--- src/rtl/shift_add_multiplier_pkg.sv ---
// Purpose : shared constants and FSM state encoding for the shift-add multiplier.
// Latency : n/a (declarations only).
// Backpressure: n/a.
package shift_add_multiplier_pkg;

    // One add/shift step per multiplier bit.
    localparam int STEPS = 8;
    localparam int CNT_W = 3;
    localparam logic [CNT_W-1:0] LAST_CNT = CNT_W'(STEPS - 1);

    // 2'd3 is unused; the FSM falls back to IDLE if it ever appears.
    typedef enum logic [1:0] {
        IDLE = 2'd0,
        RUN  = 2'd1,
        DONE = 2'd2
    } state_e;

endpackage

--- src/rtl/shift_add_multiplier_adder.sv ---
// Purpose : combinational ripple-carry adder with carry-out, no carry-in.
// Latency : combinational (0 cycles).
// Backpressure: none; output follows inputs.
// Ports   : i1, i2 addends; s sum; c_out carry out of the top bit.
module shift_add_multiplier_adder #(
    parameter int WIDTH = 8
) (
    input  logic [WIDTH-1:0] i1,
    input  logic [WIDTH-1:0] i2,
    output logic [WIDTH-1:0] s,
    output logic             c_out
);

    logic carry;

    always_comb begin
        carry = 1'b0;
        s     = '0;
        for (int i = 0; i < WIDTH; i++) begin
            s[i]  = i1[i] ^ i2[i] ^ carry;
            carry = (i1[i] & i2[i]) | (carry & (i1[i] ^ i2[i]));
        end
        c_out = carry;
    end

endmodule

--- src/rtl/shift_add_multiplier.sv ---
// Purpose : sequential 8x8 unsigned shift-and-add multiplier, 16-bit product.
// Latency : start sampled at t0, product/done registered at t8, idle again at t9.
// Backpressure: start is only honoured in IDLE; ignored while busy or done.
// Ports   : clk, rst (sync, active-high); start/a/b request; busy, done, product status/result.
module shift_add_multiplier #(
    parameter int WIDTH = 8
) (
    input  logic               clk,
    input  logic               rst,
    input  logic               start,
    input  logic [WIDTH-1:0]   a,
    input  logic [WIDTH-1:0]   b,
    output logic               busy,
    output logic               done,
    output logic [2*WIDTH-1:0] product
);

    import shift_add_multiplier_pkg::*;

    state_e               state_q, state_d;
    logic [WIDTH-1:0]     mcand_q, mcand_d;
    logic [WIDTH-1:0]     acc_hi_q, acc_hi_d;
    logic [WIDTH-1:0]     acc_lo_q, acc_lo_d;
    logic [CNT_W-1:0]     cnt_q, cnt_d;
    logic                 busy_q, busy_d;
    logic                 done_q, done_d;
    logic [2*WIDTH-1:0]   product_q, product_d;

    logic [WIDTH-1:0]     sum;
    logic                 cout;
    logic [2*WIDTH-1:0]   step_res;
    logic                 last_step;

    shift_add_multiplier_adder #(.WIDTH(WIDTH)) u_adder (
        .i1    (acc_hi_q),
        .i2    (mcand_q),
        .s     (sum),
        .c_out (cout)
    );

    // The carry lands in acc_hi[7]; without it 0xFF*0xFF and similar go wrong.
    assign step_res  = acc_lo_q[0] ? {cout, sum, acc_lo_q[WIDTH-1:1]}
                                   : {1'b0, acc_hi_q, acc_lo_q[WIDTH-1:1]};
    assign last_step = (cnt_q == LAST_CNT);

    // State register (and all datapath registers).
    always_ff @(posedge clk) begin
        if (rst) begin
            state_q   <= IDLE;
            mcand_q   <= '0;
            acc_hi_q  <= '0;
            acc_lo_q  <= '0;
            cnt_q     <= '0;
            busy_q    <= 1'b0;
            done_q    <= 1'b0;
            product_q <= '0;
        end else begin
            state_q   <= state_d;
            mcand_q   <= mcand_d;
            acc_hi_q  <= acc_hi_d;
            acc_lo_q  <= acc_lo_d;
            cnt_q     <= cnt_d;
            busy_q    <= busy_d;
            done_q    <= done_d;
            product_q <= product_d;
        end
    end

    // Next-state logic.
    always_comb begin
        state_d = state_q;
        case (state_q)
            IDLE:    if (start) state_d = RUN;
            RUN:     if (last_step) state_d = DONE;
            DONE:    state_d = IDLE;
            default: state_d = IDLE;
        endcase
    end

    // Datapath and registered-output next values.
    always_comb begin
        mcand_d   = mcand_q;
        acc_hi_d  = acc_hi_q;
        acc_lo_d  = acc_lo_q;
        cnt_d     = cnt_q;
        product_d = product_q;
        busy_d    = 1'b0;
        done_d    = 1'b0;
        case (state_q)
            IDLE: begin
                if (start) begin
                    mcand_d  = a;
                    acc_lo_d = b;
                    acc_hi_d = '0;
                    cnt_d    = '0;
                    busy_d   = 1'b1;
                end
            end
            RUN: begin
                {acc_hi_d, acc_lo_d} = step_res;
                cnt_d  = cnt_q + 1'b1;
                busy_d = ~last_step;
                if (last_step) begin
                    product_d = step_res;
                    done_d    = 1'b1;
                end
            end
            default: begin
            end
        endcase
    end

    assign busy    = busy_q;
    assign done    = done_q;
    assign product = product_q;

endmodule
--- config.mk ---
export PLATFORM = asap7
export DESIGN_NAME = shift_add_multiplier
export DESIGN_NICKNAME = d
export VERILOG_FILES = /design/src/rtl/shift_add_multiplier_pkg.sv /design/src/rtl/shift_add_multiplier_adder.sv /design/src/rtl/shift_add_multiplier.sv
export SDC_FILE = /design/constraint.sdc
export NUM_CORES = 1
export LEC_CHECK = 0
export BUFFER_PORTS_ARGS = -buffer_cell BUFx2_ASAP7_75t_R
export CAP_MARGIN = 20
export CORE_MARGIN = 0.75
export CORE_UTILIZATION = 57
export CORNER = TC
export CTS_CLUSTER_DIAMETER = 40
export DETAILED_ROUTE_END_ITERATION = 7
export HOLD_SLACK_MARGIN = 10.0
export PLACE_DENSITY = 0.89
export SETUP_SLACK_MARGIN = 50.0
export SLEW_MARGIN = 30
export SYNTH_ARGS = -nofsm -noshare
export SYNTH_HDL_FRONTEND = slang
export SYNTH_SLANG_ARGS = --single-unit
--- constraint.sdc ---
# times in ps, capacitances in fF
create_clock -name clk -period 550 [get_ports clk]
set_input_delay 27.5 -clock clk [delete_from_list [all_inputs] [get_ports clk]]
set_output_delay 27.5 -clock clk [all_outputs]
set_load 0.5 [all_outputs]
After elaboration in Yosys (flattened, before gate mapping)
Index checks and enable logic that the tools add are counted.
{ "word_totals": {"elab_cells": 72, "output_inout_bits": 18, "inputBits": 19, "register_bits": 47} }
{ "op_classes": {"n_reduce_logical": 7, "n_mux": 13, "add_sub_neg": 1, "eq_ne": 4, "bitwise": 39} }
{ "ops": {"columns": ["cell", "count"], "rows": [
  ["one-hot mux 8 bit (2 select lines)", 2],
  ["two-way mux 16 bit", 1],
  ["two-way mux 8 bit", 2],
  ["bitwise AND 1 bit", 15],
  ["bitwise XOR 1 bit", 15],
  ["AND reduction 2 bit", 4],
  ["OR 1 bit", 7],
  ["one-hot mux 3 bit (2 select lines)", 1],
  ["two-way mux 2 bit", 2],
  ["inequality test 2 bit, second input constant", 2],
  ["one-hot mux 2 bit (2 select lines)", 1],
  ["adder 3 x 1 -> 3 bit, second input constant", 1],
  ["== test 3 bit, second input constant", 1],
  ["two-way mux 3 bit", 1],
  ["== test 2 x 1 -> 1 bit, second input constant", 1],
  ["zero test 2 bit", 1],
  ["two-way mux 1 bit", 2],
  ["inverter 1 bit", 2],
  ["one-hot mux 1 bit (2 select lines)", 1],
  ["nonzero test 2 bit", 1],
  ["OR reduction 2 bit", 1]
]} }

Logic depth before layout (Yosys ltp)
Gate-level depths: netlist of the first run.
{ "logic_depth": {"ltp_word": 17, "mapped_depth": 17, "mapped_depth_nobuf": 17} }

Modules after synthesis
From an unflattened synthesis of the first run, not the netlist that was laid out.
{ "hier_totals": {"cells_unflattened": 260, "hier_area_um2": 33.549} }
{ "by_module_without_submodules": {"columns": ["module", "cells_each", "seq_area_each_um2", "n_inst", "area_per_inst_um2"], "rows": [
  ["shift_add_multiplier", 237, 13.705, 1, 31.245],
  ["shift_add_multiplier_adder", 23, 0.000, 1, 2.304]
]} }

Worst setup path after synthesis of the first run
Ideal clock, no wire load.
{ "synth_timing": {"path_type": "register to register", "start": "reg acc_hi_q[0]", "end": "reg product_q[14], in the netlist product[14]", "slack_ps": 97.1, "path_buffers": 0, "t_arrival_ps": 432.3, "stages_incl_launch_ff": 18, "synth_period_minus_slack_ps": 452.9, "setup_ps": 20.5, "required_ps": 529.5, "cell_sequence": "DFFHQNx1 > NOR2x1 > FAx1 > INVx1 > FAx1 > INVx1 > FAx1 > INVx1 > FAx1 > INVx1 > FAx1 > INVx1 > FAx1 > INVx1 > FAx1 > AO21x1 > OR3x1 > NAND2x1"} }
{ "synth_via": {"elab_chain_len": 15} }
{ "synth_lines": {"columns": ["element", "line_no", "text"], "rows": [
  ["from (decl)", "shift_add_multiplier.sv:22", "logic [WIDTH-1:0] acc_hi_q, acc_hi_d;"],
  ["from (signal assigned)", "shift_add_multiplier.sv:60", "acc_hi_q <= acc_hi_d;"],
  ["bitwise AND 1 bit (2 in series)", "shift_add_multiplier_adder.sv:21", "carry = (i1[i] & i2[i]) | (carry & (i1[i] ^ i2[i]));"],
  ["OR 1 bit", "shift_add_multiplier_adder.sv:21", null],
  ["bitwise AND 1 bit", "shift_add_multiplier_adder.sv:21", null],
  ["OR 1 bit", "shift_add_multiplier_adder.sv:21", null],
  ["bitwise AND 1 bit", "shift_add_multiplier_adder.sv:21", null],
  ["OR 1 bit", "shift_add_multiplier_adder.sv:21", null],
  ["bitwise AND 1 bit", "shift_add_multiplier_adder.sv:21", null],
  ["OR 1 bit", "shift_add_multiplier_adder.sv:21", null],
  ["bitwise AND 1 bit", "shift_add_multiplier_adder.sv:21", null],
  ["OR 1 bit", "shift_add_multiplier_adder.sv:21", null],
  ["bitwise AND 1 bit", "shift_add_multiplier_adder.sv:21", null],
  ["OR 1 bit", "shift_add_multiplier_adder.sv:21", null],
  ["bitwise XOR 1 bit", "shift_add_multiplier_adder.sv:20", "s[i] = i1[i] ^ i2[i] ^ carry;"],
  ["two-way mux 16 bit", "shift_add_multiplier.sv:42", "assign step_res = acc_lo_q[0] ? {cout, sum, acc_lo_q[WIDTH-1:1]}"],
  ["to (signal assigned)", "shift_add_multiplier.sv:65", "product_q <= product_d;"],
  ["to (decl)", "shift_add_multiplier.sv:27", "logic [2*WIDTH-1:0] product_q, product_d;"]
]} }
Every way passes these cells.
A chain may end at the register's enable or synchronous reset.

Worst setup path after layout of the first run
Same ends and word-level chain as after synthesis.

==> results of run 1 <==
[cells by family (layout without fill, tap and decap cells)]
group,Yosys count,count (layout),synth area share
simple gates,83,83,0.236
flops,47,47,0.417
compound gates,56,56,0.208
buf+inv,58,98,0.0957
fa+ha+maj,7,7,0.0434
[worst max path at each step]
stage / end / start / cells past startpoint / slack (ps)
after CTS: product[14]$_SDFFE_PP0P_ / acc_hi_q[0]$_SDFFE_PP0P_ / 17 / 76
after global routing: product[14]$_SDFFE_PP0P_ / acc_hi_q[0]$_SDFFE_PP0P_ / 17 / 54
after floorplan: product[14]$_SDFFE_PP0P_ / acc_hi_q[0]$_SDFFE_PP0P_ / 17 / 97
after detailed placement: product[14]$_SDFFE_PP0P_ / acc_hi_q[0]$_SDFFE_PP0P_ / 17 / 81
after global placement: product[14]$_SDFFE_PP0P_ / acc_hi_q[0]$_SDFFE_PP0P_ / 17 / 89
final: product[14]$_SDFFE_PP0P_ / acc_hi_q[0]$_SDFFE_PP0P_ / 17 / 77
[placed cells by master (no fill, tap or decap), types with 2 or more instances in the layout]
cell      instances
OR3x2             2
OR2x2             8
INVx1            42
AOI221x1          5
AND2x2           17
NOR2x1            2
NAND2x1          21
DFFHQNx1         47
NAND2x2           2
OAI22x1           7
OA211x2          16
OAI21x1           4
AO21x1            8
BUFx2            50
INVx3             2
FAx1              7
AOI21x1           4
AND3x1            3
OR3x1            22
OA21x2           11
[per-stage QoR]
| step | cells | cell area [um^2] |
|---|---|---|
| after global placement | 328 | 36.0 |
| after global routing | 345 | 37.4 |
| final | 345 | 37.4 |
| after floorplan | 251 | 32.9 |
| after CTS | 344 | 37.3 |
| after detailed placement | 328 | 36.0 |
[layer usage]
metal,global-route usage,share of wire,up-vias
M7,0,0,-
M6,0,0,0
M5,0.0237,0.032,0
M1,-,-,885
M4,0.0206,0.098,19
M2,0.187,0.39,1152
M3,0.163,0.48,114
[state kept, by name, summed over array words and instances (netlist names)]
signal    count
state_q       2
product      16
cnt_q         3
mcand_q       8
done          1
acc_lo_q      8
busy          1
acc_hi_q      8
[cell type report]
| type | count | area, um^2 |
|---|---|---|
| flip-flops and latches | 47 | 13.7 |
| multi-input cells | 146 | 16.0 |
| well taps | 54 | 1.57 |
| fillers | 293 | 17.7 |
| clock buffers | 7 | 0.685 |
| clock inverters | 1 | 0.0729 |
| inverters | 45 | 2.06 |
| repair buffers | 45 | 3.28 |
[worst max-delay path: cells and delay by family (launching register included)]
family / cells / cell delay (ps)
AO/OA/AOI/OAI: 1 / 30
buffers and inverters: 6 / 103
flip-flops: 1 / 76
adder cells (fa/ha/maj): 7 / 182
AND/OR/NAND/NOR: 3 / 68
[timing repair]
action                     CTS  global route
hold buffers                 8             1
setup endpoints to repair    0             0
hold endpoints to repair     8             1
[power by group]
part | switching, W | internal [W]
logic | 0.0000154 | 0.0000141
registers | 0.00000441 | 0.000105
clock network | 0.0000320 | 0.0000210
total | 0.0000519 | 0.000141
==> results.cfg, run 1 <==
[status]
outcome = completed

[pwr]
total_power_w = 0.000192
ir_worst_vdd_mv = 1.67
p_leak_nw = 32.5
p_per_area_nw_per_um2 = 5150

[synthesis]
synth.area.top_cells = DFFHQNx1 42%, OR3x1 5.9%, OA211x2 5.7%
synthesis.area_um2 = 32.9
avgSynthCellArea_um2 = 0.131
ys_seq_elements = 47
yosysTopAreaCellShare = 0.417
async_reset_ff_frac = 0
yosys_most_used_dff = DFFHQNx1
yosysTopAreaCell = DFFHQNx1
synth_common_cells = 47 x DFFHQNx1, 42 x INVx1, 22 x OR3x1, 21 x NAND2x1, 17 x AND2x2
synth_cells = 251
yosysMostFrequentCell = DFFHQNx1
synth_cell_types = 31
ys_seq_area_frac = 0.417
synth_nets = 277
yosys_warnings = 1

[layout]
final_util = 0.679
final_nets = 316
drive_above_1_share = 0.392
syn2layout_area_growth_pct = 13.7
diodes = 0

[hold_path]
holdCritPathClass = in2reg
min_to = acc_lo_q[5]$_SDFFE_PP0P_
min_path_cells = 4
worstHoldStart = b[5]

[die]
ios = 37
coreArea_um2 = 55.1
die_w_um = 9.10
dieArea_um2 = 82.7
rows = 27
start_util = 0.597
fp.dieH_um = 9.10

[routing]
wl_m3_um = 240
dr.first_iter.drc_count = 14
routed_via_density = 6.29
detail-route-antenna-nets = 0
vias = 2170
wl_m2_um = 195
drc_errors = 0
wl_m4_um = 49
drt_pass1_iterations = 3
wirelength_um = 501
wire_per_inst_um = 1.45

[grt]
grt_max_degree = 32
track_usage = 0.0812
grt_first_pass_wirelength_um = 845
grt_pass1_vias = 2035
grt.overflow.total = 0

[placed_design]
gp_congestion = 0.518
post-place-ws_ps = 80.9
dp_hpwl_um = 362
port_buffers = 36

[setup_path]
crit_path_frequent_cell = FAx1
cp_slowest_cell = DFFHQNx1
reg2reg_to = product[14]$_SDFFE_PP0P_
rr_startpoint = acc_hi_q[0]$_SDFFE_PP0P_
slowest_delay_ps = 76
reg2regPathDepth = 17
reg2reg_slack_ps = 77
worstPathMaxFanout = 4
critPathKind = reg2reg
crit_chain = NOR2x1, FAx1, INVx1, FAx1, INVx1, FAx1, INVx1, FAx1, INVx1, FAx1, INVx1, FAx1, INVx1, FAx1, AO21x1, OR3x1, NAND2x1
arrival_ps = 516
startpoint_type = flip-flop
critical_path_required_ps = 593
cp-end-kind = flip-flop

[timing]
worst_slack_ps = 77.1
setup_tns_ps = 0
rsz0062_at_grt = false
drv_slew = 0
fmax_ghz = 2.11
setup_viol = 0
skew_ps = 6.12
whs_ps = 11.8
worst_slew_pin_slew_ps = 188
hold_violations = 0
min_period_over_period = 0.860
min_period_ps = 473
relSlewSlack = 0.412

[cts]
insertion_delay_ps = 56
cts_sinks = 47
cts_max_level = 2
clk_pin_slew_worst_paths_ps = 43
cts_root_buffer = BUFx2
cts_tree = done
cts-resized-gates = 0
ctsLongestPathBuffers = 2
cts_inserted_buffers = 5
cts_setup_buffers = 0

[run]
cap_violations = 0
(Power assumes the default switching activity.)
==> inputs of run 2 (changes only) <==
Settings changed: CORE_UTILIZATION 57 to 60, PLACE_DENSITY 0.89 to 0.92.
Clock period 550 ps to 570 ps, I/O delays scaled along.
==> results.cfg, run 2 (synthesis gave the netlist of run 1 again) <==
[status]
outcome = completed

[placed_design]
post-place-ws_ps = 94.3
placed_area_um2 = 36.0
dp_hpwl_um = 366
gp_congestion = 0.515
port_buffers = 36
placedCellCount = 328

[run]
cap_violations = 0

[grt]
grt_first_pass_wirelength_um = 871
m3_usage = 0.166
grt_max_degree = 32
grt_pass1_vias = 2038
busiest_layer = M2
m2_usage = 0.197
grt.overflow.total = 0
track_usage = 0.0849
grtUsagem4 = 0.0279

[hold_path]
holdCritPathClass = in2reg

[routing]
drt_pass1_iterations = 2
wl_m2_um = 200
dr.first_iter.drc_count = 40
wirelength_um = 507
wl_m4_um = 47
wl_m3_um = 246
vias = 2168
routed_via_density = 6.21
detail-route-antenna-nets = 0
wire_per_inst_um = 1.45
drc_errors = 0

[cts]
cts_max_level = 2
ctsLongestPathBuffers = 2
clk_pin_slew_worst_paths_ps = 43
cts_sinks = 47
cts_inserted_buffers = 5
insertion_delay_ps = 56
cts_tree = done
cts_root_buffer = BUFx2

[setup_path]
critPathKind = reg2reg
critical_path_required_ps = 615
crit_chain = NOR2x1, FAx1, INVx1, FAx1, INVx1, FAx1, INVx1, FAx1, INVx1, FAx1, INVx1, FAx1, INVx1, FAx1, AO21x1, OR3x1, NAND2x1
worstPathMaxFanout = 4
startpoint_type = flip-flop
crit_path_frequent_cell = FAx1
cp-end-kind = flip-flop
slowest_delay_ps = 76
cp_slowest_cell = DFFHQNx1
arrival_ps = 524

[layout]
final_common_cell = BUFx2
largest_reg_flops = 16
drive_above_1_share = 0.400
diodes = 0
fillCellCount = 289
finalInstanceArea_um2 = 37.7
syn2layout_area_growth_pct = 14.6
final_cell_mix = 54 x BUFx2, 47 x DFFHQNx1, 42 x INVx1, 22 x OR3x1, 21 x NAND2x1
final_nets = 320
final_cells = 349

[pwr]
clock_power_share = 0.271
p_leak_nw = 32.7
p_per_area_nw_per_um2 = 4920
p_int_w = 0.000134
swShare = 0.277
power_frac_comb = 0.157
ir_worst_vdd_mv = 1.30
power_frac_seq = 0.572
power_switching_w = 0.0000514

[timing]
rsz0062_at_grt = false
setup_viol = 0
worst_slew_pin_slew_ps = 190
hold_violations = 0
min_period_over_period = 0.841
skew_ps = 6.02
min_period_ps = 479
drv_slew = 0
fmax_ghz = 2.09
worst_slack_ps = 90.6
relSlewSlack = 0.405
setup_tns_ps = 0

[die]
dieArea_um2 = 79.3
rows = 27
coreArea_um2 = 53.9
start_util = 0.610
ios = 37
fp.dieH_um = 8.90
die_w_um = 8.90
-- run 2: path summary, 6_finish.rpt --
kind,start,end,cells after the start,slack [ps]
worst min register to register,cnt_q[2]$_SDFFE_PP0P_,cnt_q[2]$_SDFFE_PP0P_,1,52
worst min-delay path,b[0],acc_lo_q[0]$_SDFFE_PP0P_,4,13
worst max register to register,acc_hi_q[0]$_SDFFE_PP0P_,product[14]$_SDFFE_PP0P_,17,91
worst max-delay path,acc_hi_q[0]$_SDFFE_PP0P_,product[14]$_SDFFE_PP0P_,17,91
-- run 2: worst max-delay path, delay by kind of cell (launching register included) --
family | cells | cell delay (ps)
adder cells (fa/ha/maj) | 7 | 185
buffers and inverters | 6 | 104
flip-flops | 1 | 76
AND/OR/NAND/NOR | 3 | 72
AO/OA/AOI/OAI | 1 | 30
-- run 2: final cells by class --
type                       instances  area (um^2)  area share
clock buffer                       6        0.569      0.0151
clock inverter                     2        0.175     0.00464
inverter                          45         2.06      0.0545
multi-input combinational        146         16.0       0.426
sequential                        47         13.7       0.364
tap                               54         1.57      0.0418
timing repair buffer              49         3.57      0.0948
-- run 2: power by group through the flow --
stage,Clock (W),Sequential (W),Combinational [W]
global route,0.0000536,0.000106,0.0000306
CTS,0.0000514,0.000106,0.0000291
global placement,0,0.000110,0.0000272
detailed placement,0,0.000110,0.0000275
floorplan,0,0.000109,0.0000254
finish,0.0000503,0.000106,0.0000291
-- run 2: stage by stage --
stage	util	power, W	hold WS, ps
4_1_cts	0.699	0.000186	11.8
3_3_place_gp	0.667	0.000138	51.6
5_1_grt	0.699	0.000191	10.0
6_report	0.699	0.000185	13.3
2_1_floorplan	-	0.000134	42.9
3_5_place_dp	0.667	0.000138	54.5
-- run 2: layer usage --
metal  up-vias  share of wire
M1         893              -
M6           0              0
M4          22          0.093
M3         122           0.49
M2        1131           0.39
M7           -              0
M5           0          0.026
-- run 2: repair_timing --
item / in CTS / in global routing
setup buffers: 0 / 0
hold endpoints to repair: 9 / 0
resized for setup: 0 / 0
setup endpoints to repair: 0 / 0
hold buffers: 13 / 0
==> inputs of run 3 (changes only) <==
Settings changed: CORE_UTILIZATION 60 to 52, PLACE_DENSITY 0.92 to 0.86.
Clock period 570 ps to 421 ps, I/O delays scaled along.
==> results.cfg, run 3 (synthesis gave the netlist of run 1 again) <==
[routing]
drc_errors = 0
wire_per_inst_um = 1.49
dr.first_iter.drc_count = 30
wl_m3_um = 274
routed_via_density = 6.13
detail-route-antenna-nets = 0
vias = 2275
wl_m4_um = 45
drt_pass1_iterations = 4
wirelength_um = 552
wl_m2_um = 209

[grt]
grt_max_degree = 32
track_usage = 0.0808
grt_first_pass_wirelength_um = 928
grt_pass1_vias = 2205
grt.overflow.total = 0

[pwr]
p_leak_nw = 34.9
total_power_w = 0.000269
p_per_area_nw_per_um2 = 6830
ir_worst_vdd_mv = 1.70

[layout]
fillCellCount = 326
syn2layout_area_growth_pct = 19.8
finalInstanceArea_um2 = 39.4
largest_reg_flops = 16
regArea_um2 = 13.7
multiInputGateArea_um2 = 16.0
final_util = 0.634
drive_above_1_share = 0.438
final_common_cell = BUFx2
diodes = 0
final_nets = 338
final_cell_mix = 67 x BUFx2, 47 x DFFHQNx1, 41 x INVx1, 22 x OR3x1, 21 x NAND2x1
final_cells = 371

[cts]
insertion_delay_ps = 59
cts_inserted_buffers = 5
cts_max_level = 2
cts_root_buffer = BUFx2
cts_tree = done
clk_pin_slew_worst_paths_ps = 48
cts_sinks = 47
ctsLongestPathBuffers = 2

[placed_design]
placed_area_um2 = 36.6
gp_congestion = 0.534
port_buffers = 36
post-place-ws_ps = -33.1
dp_hpwl_um = 364
placedCellCount = 337

[timing]
worst_slack_ps = -31.9
min_period_ps = 453
min_period_over_period = 1.08
rsz0062_at_grt = true
setup_viol = 2
hold_violations = 0
worst_slew_pin_slew_ps = 194
skew_ps = 6.79
drv_slew = 0
relSlewSlack = 0.395
fmax_ghz = 2.21

[setup_path]
critical_path_required_ps = 468
cp-end-kind = flip-flop
worstPathMaxFanout = 2
cp_slowest_cell = DFFHQNx1
crit_chain = NOR2x1, FAx1, INVx1, FAx1, INVx1, FAx1, INVx1, FAx1, INVx1, FAx1, INVx1, FAx1, INVx1, FAx1, AO21x1, OR3x1, NAND2x1
crit_family = adder cells
path_buf_inv = 6
slowest_delay_ps = 65
startpoint_type = flip-flop
critPathKind = reg2reg
crit_path_frequent_cell = FAx1
arrival_ps = 500

[die]
rows = 29
start_util = 0.529
fp.dieH_um = 9.45
ios = 37
dieArea_um2 = 89.4
coreArea_um2 = 62.2
die_w_um = 9.45

[run]
cap_violations = 0

[status]
violations = negative setup slack
outcome = finished, violations left

[hold_path]
holdCritPathClass = in2reg
## run 3: changes by cell type in the layout (fill, tap and decap cells not counted), sizes merged
cell / previous run / this run
BUF: 55 / 73
## run 3: power breakdown
part	switching, W	internal (W)
clock network	0.0000452	0.0000377
logic	0.0000218	0.0000214
registers	0.00000538	0.000138
## run 3: final cells by class
cell class                      instances  share of cell area
Multi-Input combinational cell        146               0.407
Sequential cell                        47               0.348
Timing Repair Buffer                   67               0.126
Inverter                               45              0.0525
Tap cell                               58              0.0429
Clock buffer                            6              0.0203
Clock inverter                          2             0.00370
## run 3: repair_timing
| item | CTS | global route |
|---|---|---|
| hold endpoints to repair | 10 | 7 |
| gates resized for setup | 0 | 1 |
| endpoints found under the setup margin | 7 | 8 |
| hold buffers | 19 | 7 |
| setup buffers | 0 | 0 |
| pin swaps | 4 | 1 |
## run 3: final timing paths
path,slack [ps],cells past startpoint,to,start
setup / recovery,-32,17,product[14]$_SDFFE_PP0P_,mcand_q[0]$_SDFFE_PP0P_
hold / removal,18,5,acc_lo_q[6]$_SDFFE_PP0P_,b[6]
setup reg to reg,-32,17,product[14]$_SDFFE_PP0P_,mcand_q[0]$_SDFFE_PP0P_
hold reg to reg,50,1,cnt_q[2]$_SDFFE_PP0P_,cnt_q[2]$_SDFFE_PP0P_
## run 3: worst register-to-register path, stage by stage (launching register included)
cell and delay (ps):
DFFHQNx1 65, NOR2x1 20, FAx1 23, INVx1 17, FAx1 23, INVx1 17
FAx1 23, INVx1 17, FAx1 22, INVx1 17, FAx1 23, INVx1 17
FAx1 22, INVx1 17, FAx1 46, AO21x1 30, OR3x1 33, NAND2x1 12
## run 3: per-layer routing
layer | vias to the layer above | GRT usage | share of wire
M1 | 929 | - | -
M2 | 1215 | 0.175 | 0.38
M3 | 101 | 0.159 | 0.50
M4 | 30 | 0.0273 | 0.082
M5 | 0 | 0.0334 | 0.040
M6 | 0 | 0 | 0
M7 | - | 0 | 0
## run 3: per-stage QoR
stage	hold WS [ps]	setup TNS, ps
CTS	10.8	-69.6
global placement	51.9	-38.3
floorplan	35.5	-49.3
detailed placement	52.2	-61.2
finish	17.7	-62.3
global route	15.3	-150
